==> config.mk <==
export PLATFORM = ihp-sg13g2
export DESIGN_NAME = sel_enc
export DESIGN_NICKNAME = d
export VERILOG_FILES = /design/src/rtl/sel_enc.sv
export SDC_FILE = /design/constraint.sdc
export NUM_CORES = 1
export LEC_CHECK = 0
export BUFFER_PORTS_ARGS = -buffer_cell sg13g2_buf_4
export CAP_MARGIN = 10
export CORE_ASPECT_RATIO = 0.9
export CORE_MARGIN = 20
export CORE_UTILIZATION = 61
export DETAILED_ROUTE_END_ITERATION = 6
export PLACE_DENSITY = 0.95
export SLEW_MARGIN = 20
export SYNTH_ARGS = -nofsm -noshare
export SYNTH_HDL_FRONTEND = slang
export SYNTH_SLANG_ARGS = --single-unit
export TNS_END_PERCENT = 50
==> constraint.sdc <==
create_clock -name clk -period 3.3 [get_ports clk]
set_input_delay 0.33 -clock clk [delete_from_list [all_inputs] [get_ports clk]]
set_output_delay 0.33 -clock clk [all_outputs]
set_load 0.05 [all_outputs]
==> src/rtl/sel_enc.sv <==
// sel_enc: two-stage pipelined encoder for an active-low 32-bit select vector.
// Stage A registers the raw vector. Stage B registers the encoded address together
// with the idle and error flags, and drives the outputs. Both stages advance together
// under a single advance signal.
// Optional feature: define SEL_ENC_ERRCNT_EN to compile in the saturating error counter.
// Without it, err_cnt is tied to zero and err_clr is ignored.
module sel_enc #(
    parameter int CNT_W = 8
) (
    input  logic             clk,
    input  logic             rst_n,
    input  logic [31:0]      sel_in,
    input  logic             in_valid,
    output logic             in_ready,
    output logic [4:0]       addr_out,
    output logic             idle_out,
    output logic             err_out,
    output logic             out_valid,
    input  logic             out_ready,
    input  logic             err_clr,
    output logic [CNT_W-1:0] err_cnt
);

    // Bit 6 is the shared partner bit of the addresses 1..5.
    localparam int PAIR_BIT = 6;

    logic        adv;
    logic        a_valid_q;
    logic [31:0] a_sel_q;
    logic        b_valid_q;
    logic [4:0]  b_addr_q;
    logic        b_idle_q;
    logic        b_err_q;

    logic [4:0]  enc_addr_d;
    logic        enc_idle_d;
    logic        enc_err_d;

    // A stall occurs only while a valid result is held and nobody takes it.
    assign adv      = !b_valid_q || out_ready;
    assign in_ready = adv;

    // Decode the selected bits of stage A into an address, an idle flag and an error flag.
    logic [31:0] low_bits;
    logic [31:0] rest_bits;
    logic        rest_single;
    logic [4:0]  rest_idx;
    always_comb begin
        // NOTE: every output of this block gets a default first, so no path can infer a latch.
        low_bits    = ~a_sel_q;
        rest_bits   = low_bits & ~(32'h1 << PAIR_BIT);
        rest_single = (rest_bits != 32'h0) && ((rest_bits & (rest_bits - 32'h1)) == 32'h0);
        rest_idx    = 5'd0;
        for (int i = 0; i < 32; i++) begin
            if (rest_bits[i]) begin
                rest_idx = i[4:0];
            end
        end

        enc_addr_d = 5'd31;
        enc_idle_d = 1'b0;
        enc_err_d  = 1'b1;
        if (low_bits == 32'h0) begin
            enc_addr_d = 5'd0;
            enc_idle_d = 1'b1;
            enc_err_d  = 1'b0;
        end else if (rest_single && !low_bits[PAIR_BIT]) begin
            // A lone selected bit is a code only for address 0 and for addresses 7..23.
            if (rest_idx == 5'd0 || (rest_idx >= 5'd7 && rest_idx <= 5'd23)) begin
                enc_addr_d = rest_idx;
                enc_err_d  = 1'b0;
            end
        end else if (rest_single && low_bits[PAIR_BIT]) begin
            // A selected bit paired with bit 6 is a code only for addresses 1..5.
            if (rest_idx >= 5'd1 && rest_idx <= 5'd5) begin
                enc_addr_d = rest_idx;
                enc_err_d  = 1'b0;
            end
        end
    end

    // Stage A captures the input vector. A cycle without in_valid inserts a bubble.
    always_ff @(posedge clk or negedge rst_n) begin
        if (!rst_n) begin
            a_valid_q <= 1'b0;
            a_sel_q   <= 32'h0;
        end else if (adv) begin
            // NOTE: sequential state uses non-blocking assignments, so both stages read pre-edge values.
            a_valid_q <= in_valid;
            a_sel_q   <= sel_in;
        end
    end

    // Stage B loads the encoded result of stage A and holds it while it is stalled.
    always_ff @(posedge clk or negedge rst_n) begin
        if (!rst_n) begin
            b_valid_q <= 1'b0;
            b_addr_q  <= 5'd0;
            b_idle_q  <= 1'b0;
            b_err_q   <= 1'b0;
        end else if (adv) begin
            b_valid_q <= a_valid_q;
            b_addr_q  <= enc_addr_d;
            b_idle_q  <= enc_idle_d;
            b_err_q   <= enc_err_d;
        end
    end

    assign out_valid = b_valid_q;
    assign addr_out  = b_addr_q;
    assign idle_out  = b_idle_q;
    assign err_out   = b_err_q;

`ifdef SEL_ENC_ERRCNT_EN
    logic [CNT_W-1:0] cnt_q;
    logic [CNT_W-1:0] cnt_d;

    // Count each error result as it enters stage B. Saturate at all-ones. A clear wins.
    always_comb begin
        cnt_d = cnt_q;
        if (err_clr) begin
            cnt_d = '0;
        end else if (adv && a_valid_q && enc_err_d && (cnt_q != {CNT_W{1'b1}})) begin
            cnt_d = cnt_q + CNT_W'(1);
        end
    end

    // Error counter register.
    always_ff @(posedge clk or negedge rst_n) begin
        if (!rst_n) begin
            cnt_q <= '0;
        end else begin
            cnt_q <= cnt_d;
        end
    end

    assign err_cnt = cnt_q;
`else
    logic unused_err_clr;
    assign unused_err_clr = err_clr;
    assign err_cnt        = '0;
`endif

endmodule

# [Yosys cells after proc, flatten, opt, wreduce, memory -nomap -nowiden]
# Cells that the tools add are included.
[op_classes] bitwise_logic=2 mux=41 n_addsub=1 n_lt_le_gt_ge=4 reduce_logical=13
[op_table] operator="5-bit two-way mux" count=33
[op_table] operator="32-bit logical NOT" count=2
[op_table] operator="32-bit bitwise AND" count=1
[op_table] operator="32-bit NOT" count=1
[op_table] operator="32-bit nonzero test" count=1
[op_table] operator="32-bit by 1-bit subtractor with 32-bit output, second input constant" count=1
[op_table] operator="1-bit two-way mux" count=7
[op_table] operator="5-bit by 1-bit >= comparator with 1-bit output, second input constant" count=1
[op_table] operator="5-bit by 3-bit >= comparator with 1-bit output, second input constant" count=1
[op_table] operator="5-bit by 3-bit less-or-equal comparator with 1-bit output, second input constant" count=1
[op_table] operator="5-bit less-or-equal comparator, second input constant" count=1
[op_table] operator="1-bit logical AND" count=5
[op_table] operator="5-bit logical NOT" count=1
[op_table] operator="1-bit logical NOT" count=2
[op_table] operator="1-bit logical OR" count=2
[op_table] operator="2-bit two-way mux" count=1
[word_totals] inputBits=37 regBits=41 output_inout_bits=17

# [Logic depth before layout (Yosys ltp)]
# Gate-level depths: netlist (run 1).
[logic_depth] word_depth=37 ltp_mapped=10

# [Least setup slack after synthesis (run 1)]
# OpenSTA, ideal clock, no wires.
[synth_path] path_kind="register to register" from="register a_sel_q[13]" to="register b_addr_q[0] (netlist: addr_out[0])" path_buffers=1 synth_period_minus_slack_ns=1.594 path_stages_with_launch=10 arrival_ns=1.466 setup_ns=0.129 path_slack_ns=1.706 path_cell_list="dfrbpq_1 -> buf_8 -> nand4_1 -> nor4_2 -> a21o_1 -> and4_1 -> nand4_1 -> nor4_2 -> a21oi_2 -> a22oi_1"
[synth_between] elab_chain_cells=26 word_cells_on_any_way=41
[synth_rtl] item="start, declared" line_no="29" text="logic [31:0] a_sel_q;"
[synth_rtl] item="start signal, assigned" line_no="90" text="a_sel_q <= sel_in;"
[synth_rtl] item="32-bit NOT *" line_no="50" text="low_bits = ~a_sel_q;"
[synth_rtl] item="5-bit two-way mux (19 in series)" line_no="55" text="if (rest_bits[i]) begin"
[synth_rtl] item="5-bit by 1-bit >= comparator with 1-bit output (tied with other cells)" line_no="75" text="if (rest_idx >= 5'd1 && rest_idx <= 5'd5) begin"
[synth_rtl] item="1-bit logical AND (on tied branches)" line_no="75, 69"
[synth_rtl] item="5-bit two-way mux / 1-bit logical OR (equally long branches)" line_no="75, 69"
[synth_rtl] item="5-bit two-way mux (on tied branches)" line_no="73, 69"
[synth_rtl] item="5-bit two-way mux" line_no="67" text="end else if (rest_single && !low_bits[PAIR_BIT]) begin"
[synth_rtl] item="5-bit two-way mux *" line_no="63" text="if (low_bits == 32'h0) begin"
[synth_rtl] item="end signal, assigned" line_no="103" text="b_addr_q <= enc_addr_d;"
[synth_rtl] item="end, declared" line_no="31" text="logic [4:0] b_addr_q;"
# Every way passes the cells marked *; elsewhere a longest branch is shown, timed or not.
# A chain may end at the register's enable or synchronous reset.

# [Final worst setup path (run 1)]
[layout_path] from="register a_sel_q[12]" to="register b_addr_q[0] (netlist: addr_out[0])"
[layout_between] elab_chain_cells=27 word_cells_on_any_way=42
[layout_rtl] item="32-bit NOT *" line_no="50"
[layout_rtl] item="5-bit two-way mux (20 in series)" line_no="55"
[layout_rtl] item="5-bit by 1-bit >= comparator with 1-bit output (tied with other cells)" line_no="75"
[layout_rtl] item="1-bit logical AND (on tied branches)" line_no="75, 69"
[layout_rtl] item="5-bit two-way mux / 1-bit logical OR (equally long branches)" line_no="75, 69"
[layout_rtl] item="5-bit two-way mux (on tied branches)" line_no="73, 69"
[layout_rtl] item="5-bit two-way mux" line_no="67"
[layout_rtl] item="5-bit two-way mux *" line_no="63"
# Marked as above.

==> run metrics, run 1 <==
Cell Area, Placed=0.00528 mm²; endpoints failing setup=0; pin slew with the least headroom to its limit=0.288 ns; GRT overflow=0; mean post-synth cell area=15.8 µm²; Area contributors post-synth=dfrbpq_1, mux2_1, o21ai_1; Synth cell types=34; crit path to=addr_out[0]; number of synthesized register bits=41; max-fanout violation count=0; Skew-Pair Late Insertion Delay=0.23 ns; FF-to-FF setup slack=1.36 ns; worst hold slack=0.258 ns; Critical Path RT=3.40 ns; routed vias/inst=6.45; number of hold violations in the final report=0; Pwr Density=214 mW/mm²; vias after detailed routing=2330; area of the multi-input gates=0.00233 mm²; storage element area=0.00201 mm²; CTS clk-pin slew, worst paths=0.04 ns; most common cell in the synthesized netlist=dfrbpq_1; number of routed nets with antenna violations=0; status=complete, no violations; Initial Utilization=64.0%; startpoint types=register; Metal2 WL=4.59 mm; Yosys warnings=1; finished layout cell area=0.00545 mm²; hold_sp=sel_in[21]; vias in the first global route=2365; I/O pin count=54; CTS tree=built; DIE AREA=0.0162 mm²; Metal3 routed WL=3.89 mm; Peak supply drop=1600 µV; most used flip-flop cell after synthesis=dfrbpq_1; share of the synthesized area in the top cell type=43.1%; leakage power=0.153 µW; Cells after Synth=294; Inserted Diodes=0; GPL Wtd Cong=0.505; Reg2Reg Depth=8; final wirelength=8.92 mm; CTS Hold Bufs=0; Die Span Y=123 µm; Commonest cells post-synth=dfrbpq_1, nand2_1, o21ai_1, mux2_1, inv_1; setup_tns=0 ns; Metal4 wire length=415 µm; total of max-cap violations=0; cell taking the most area after synthesis=dfrbpq_1; GR Util All Layers=7.95%; area grow syn2layout=16.9%; initial DRC count=193; CP Launch Point=a_sel_q[12]; CTS resizes=0; max_slew headroom=88.5%; Critical Path AT=2.04 ns; H-tree depth=3; layout cell share with drive strength beyond 1=18.0%; Tmin final=1.94 ns; count of clock tree sinks=41; WL/cell=24.7 µm; Max Fclk=0.516 GHz; final worst setup slack=1.36 ns; dpl hpwl=7.25 mm; max-slew violations=0; largest net degree at the start of global routing=9; Max Clock Skew=0.00324 ns; clk buf depth=2; Post-CTS Setup Bufs=0; Initial DRT Pass Iterations=4; dpl ws=1.43 ns; Worst R2R End=addr_out[0]; total CTS buffers=9; initial antenna violation count=0; Setup crit end kind=register; fillers=313; crit path max fanout=7; Core Area=0.00728 mm²; Core Rows=21; Hold WC Path Type=in -> reg; DIE WIDTH=132 µm; clk root buf=buf_4; global-route wire length before repair=14.6 mm; fin crit share=58.7%; RSZ-0062 raised after global routing=false; Setup CP Type=reg -> reg; Well-Tap Cells=0; RR Startpoint=a_sel_q[12]; nets@finish=393; synthesized area=0.00466 mm²; PortBufs=44; sequential share of the synthesized area=43.1%; Residual DRC=0
[critical path: stages (launching register included)]
cell and delay [ns]:
dfrbpq_1 0.27, nand4_1 0.31, nor4_2 0.32, a21o_1 0.18, and4_1 0.13, nand4_1 0.16, nor4_2 0.21, a21oi_2 0.12
a22oi_1 0.10
[sequential cells by signal, indices dropped and copies added (netlist names)]
register,flops
a_sel_q,32
a_valid_q,1
addr_out,5
err_out,1
idle_out,1
out_valid,1
[cells by family after synthesis]
logic type | Yosys count | share of synthesized area (%)
AOI/OAI and AO/OA | 63 | 13.7
buffers and inverters | 38 | 6.70
DFF | 41 | 43.1
muxes | 23 | 8.96
other | 1 | 0.156
and+or+nand+nor | 128 | 27.3
[through the flow]
stage                     utilization [%]  total power [µW]  std cells
after CTS                            74.8              1170        361
after global routing                 74.8              1220        361
after global placement               72.5               942        345
after floorplan                         -               891        301
final                                74.8              1170        361
after detailed placement             72.5               951        345
[final cells by class]
cell class | instances | share of cell area (%)
clock buffer | 9 | 2.40
clock inverter | 7 | 0.700
inverter | 19 | 1.90
multi-input combinational | 214 | 42.8
sequential | 41 | 36.9
tie | 8 | 1.07
timing repair buffer | 63 | 14.3
[how the worst min path moves through the flow]
stage	slack [ns]	cells after the start	to
floorplan	0.26	1	out_valid
global placement	0.27	1	out_valid
detailed placement	0.28	1	out_valid
CTS	0.24	3	a_sel_q[23]
global route	0.23	3	a_sel_q[23]
finish	0.26	3	a_sel_q[21]
[power breakdown]
part / internal, µW / switching (µW)
clock: 106 / 114
combinational: 88.6 / 106
sequential: 711 / 40.4
[cells in the final DEF (no fill, tap or decap), types with 10 or more instances in the layout]
cell | Yosys | routed
nand2_1 | 27 | 27
nand4_1 | 16 | 16
nor2_1 | 10 | 10
mux2_1 | 23 | 23
inv_1 | 19 | 26
a22oi_1 | 10 | 10
buf_1 | 16 | 19
o21ai_1 | 27 | 27
nand3_1 | 16 | 16
nor3_1 | 12 | 12
a21oi_1 | 15 | 15
buf_4 | 0 | 53
dfrbpq_1 | 41 | 41
[routing by layer]
layer   vias up  GRT usage [%]  part of all wire [%]
Metal2     1027           20.5                    51
Metal5        -              0                  0.31
Metal1     1214              -                     -
Metal3       87           12.3                    44
Metal4        2              0                   4.7
Power figures use the tool's default switching activity.
==> inputs of run 2 (changes only) <==
--- a/config.mk
+++ b/config.mk
@@ -9,9 +9,9 @@
 export CAP_MARGIN = 10
 export CORE_ASPECT_RATIO = 0.9
 export CORE_MARGIN = 20
-export CORE_UTILIZATION = 61
+export CORE_UTILIZATION = 51
 export DETAILED_ROUTE_END_ITERATION = 6
-export PLACE_DENSITY = 0.95
+export PLACE_DENSITY = 0.89
 export SLEW_MARGIN = 20
 export SYNTH_ARGS = -nofsm -noshare
 export SYNTH_HDL_FRONTEND = slang
==> constraint.sdc (replaced) <==
create_clock -name clk -period 1.55 [get_ports clk]
set_input_delay 0.155 -clock clk [delete_from_list [all_inputs] [get_ports clk]]
set_output_delay 0.155 -clock clk [all_outputs]
set_load 0.05 [all_outputs]
==> run 2 against run 1 <==
Effect of this change:
- the run now ends with setup timing unresolved
- worst hold slack got worse by 0.17 ns
- routed wire length increased by 11%
- sequential share of layout area decreased by 2.6 points
- fmax increased by 16%
- combinational power increased to 2.6 times the previous value
- cell area increased by 7.8%
- critical path type unchanged
- largest cell class unchanged
==> run metrics, run 2 (synthesized netlist as in run 1, its figures left out) <==
max_slew headroom=88.0% (was 88.5%); CP cell instances=nand2_1 -> nor3_1 -> a21o_1 -> and4_1 -> nand4_1 -> nor4_2 -> a21oi_2 -> a22oi_1 (was nand4_1 -> nor4_2 -> a21o_1 -> and4_1 -> nand4_1 -> nor4_2 -> a21oi_2 -> a22oi_1); H-tree depth=3 (unchanged); Max Clock Skew=0.00454 ns (was 0.00324 ns); routed vias/inst=6.03 (was 6.45); Tmin final=1.67 ns (was 1.94 ns); Inserted Diodes=0 (unchanged); Max Fclk=0.598 GHz (was 0.516 GHz); DIE WIDTH=141 µm (was 132 µm); commonest non-fill, non-tap cell in the layout=buf_4 (unchanged); GR Util All Layers=7.56% (was 7.95%); Initial DRT Pass Iterations=4 (unchanged); GPL Wtd Cong=0.512 (was 0.505); most frequent cells in the layout=buf_4, buf_1, dfrbpq_1 (was buf_4, dfrbpq_1, nand2_1, o21ai_1, inv_1); Peak supply drop=4900 µV (was 1600 µV); Power, Total=2540 µW (was 1170 µW); CTS tree=built (unchanged); fin crit share=108% (was 58.7%); pin slew with the least headroom to its limit=0.301 ns (was 0.288 ns); status=finished, violations left (was complete, no violations); Skew-Pair Late Insertion Delay=0.23 ns (about the same); dpl hpwl=8.07 mm (was 7.25 mm); Largest Register=a_sel_q (unchanged); largest net degree at the start of global routing=9 (unchanged); Critical Path AT=1.77 ns (was 2.04 ns); area grow syn2layout=26.1% (was 16.9%); clk buf depth=2 (unchanged); RR Startpoint=a_sel_q[16] (was a_sel_q[12]); vias in the first global route=2509 (was 2365); leakage power=0.214 µW (was 0.153 µW); number of routed nets with antenna violations=0 (unchanged); max reg flops=32 (unchanged); CTS clk-pin slew, worst paths=0.04 ns (about the same); Cell Area, Placed=0.00558 mm² (was 0.00528 mm²); max-fanout violation count=0 (unchanged); Hold WC Path Type=in -> reg (unchanged); Core Area=0.00872 mm² (was 0.00728 mm²); failing checks=setup timing; CP Launch Point=a_sel_q[16] (was a_sel_q[12]); worst hold slack=0.0837 ns (was 0.258 ns); number of hold violations in the final report=0 (unchanged); Core Rows=23 (was 21); vias after detailed routing=2468 (was 2330); RSZ-0062 raised after global routing=true (was false); total of max-cap violations=0 (unchanged); PortBufs=44 (unchanged); Worst path slowest cell=dfrbpq_1 (was nor4_2); hold_sp=sel_in[21] (unchanged); final wirelength=9.92 mm (was 8.92 mm); startpoint types=register (unchanged); Initial Utilization=53.4% (was 64.0%); clk root buf=buf_4 (unchanged); endpoints failing setup=6 (was 0); initial DRC count=178 (was 193); Residual DRC=0 (unchanged); CTS Hold Bufs=0 (unchanged); I/O pin count=54 (unchanged); WL/cell=24.3 µm (was 24.7 µm); Critical Path RT=1.65 ns (was 3.40 ns); max-slew violations=0 (unchanged); nets@finish=441 (was 393); Critical Path Max Stage Delay=0.25 ns (was 0.32 ns); layout cell share with drive strength beyond 1=19.8% (was 18.0%); total CTS buffers=9 (unchanged); crit path max fanout=7 (unchanged); Die Span Y=131 µm (was 123 µm); Setup CP Type=reg -> reg (unchanged); fillers=431 (was 313); GRT overflow=0 (unchanged); finished layout cell area=0.00587 mm² (was 0.00545 mm²); DIE AREA=0.0184 mm² (was 0.0162 mm²); dpl ws=-0.135 ns (was 1.43 ns); Well-Tap Cells=0 (unchanged); final worst setup slack=-0.124 ns (was 1.36 ns); global-route wire length before repair=15.6 mm (was 14.6 mm); count of clock tree sinks=41 (unchanged); Pwr Density=433 mW/mm² (was 214 mW/mm²); initial antenna violation count=0 (unchanged); Setup crit end kind=register (unchanged)
-- run 2: critical path: cells and delay by family (launching register included) --
| family | cells | cell delay [ns] |
|---|---|---|
| compound gates | 3 | 0.38 |
| simple gates | 5 | 0.91 |
| flops | 1 | 0.25 |
-- run 2: what timing repair did --
item / 4_1_cts / 5_1_grt
endpoints found under the setup margin: 6 / 6
gates cloned: 0 / 0
resized for setup: 4 / 4
setup buffers: 7 / 2
pin swaps: 9 / 10
-- run 2: per-stage QoR --
step                      TNS [ns]  utilization (%)  instances
final                       -0.550             67.3        409
after detailed placement    -0.570             64.0        384
after global routing         -1.11             67.3        409
after CTS                   -0.398             66.7        407
after global placement     -0.0171             64.0        384
after floorplan            -0.0137                -        301
-- run 2: worst paths after layout --
| check | endpoint | slack, ns | cells past startpoint |
|---|---|---|---|
| max in group asynchronous | a_sel_q[8] | 1.00 | 3 |
| hold reg to reg | err_out | 0.31 | 2 |
| setup / recovery | addr_out[0] | -0.12 | 8 |
| min in group asynchronous | a_sel_q[27] | 0.13 | 1 |
| setup reg to reg | addr_out[0] | -0.12 | 8 |
| hold / removal | a_sel_q[21] | 0.08 | 3 |
-- run 2: cell type report --
type                       instances  area (µm²)  area share, %
clock buffer                       9         131           2.22
clock inverter                     7        38.1          0.649
timing repair buffer             111        1200           20.4
sequential                        41        2010           34.2
inverter                          19         103           1.76
tie                                8        58.1          0.989
multi-input combinational        214        2340           39.8
-- run 2: power breakdown --
group	total (µW)	switching (µW)	internal (µW)
sequential	1570	51.2	1510
clock	463	236	226
combinational	514	283	231
-- run 2: per-layer routing --
layer	up-vias	global-route usage, %	wire length (µm)
Metal3	58	12.0	4300
Metal1	1313	-	-
Metal5	-	0	0
Metal2	1097	18.9	5270
Metal4	0	0.151	348
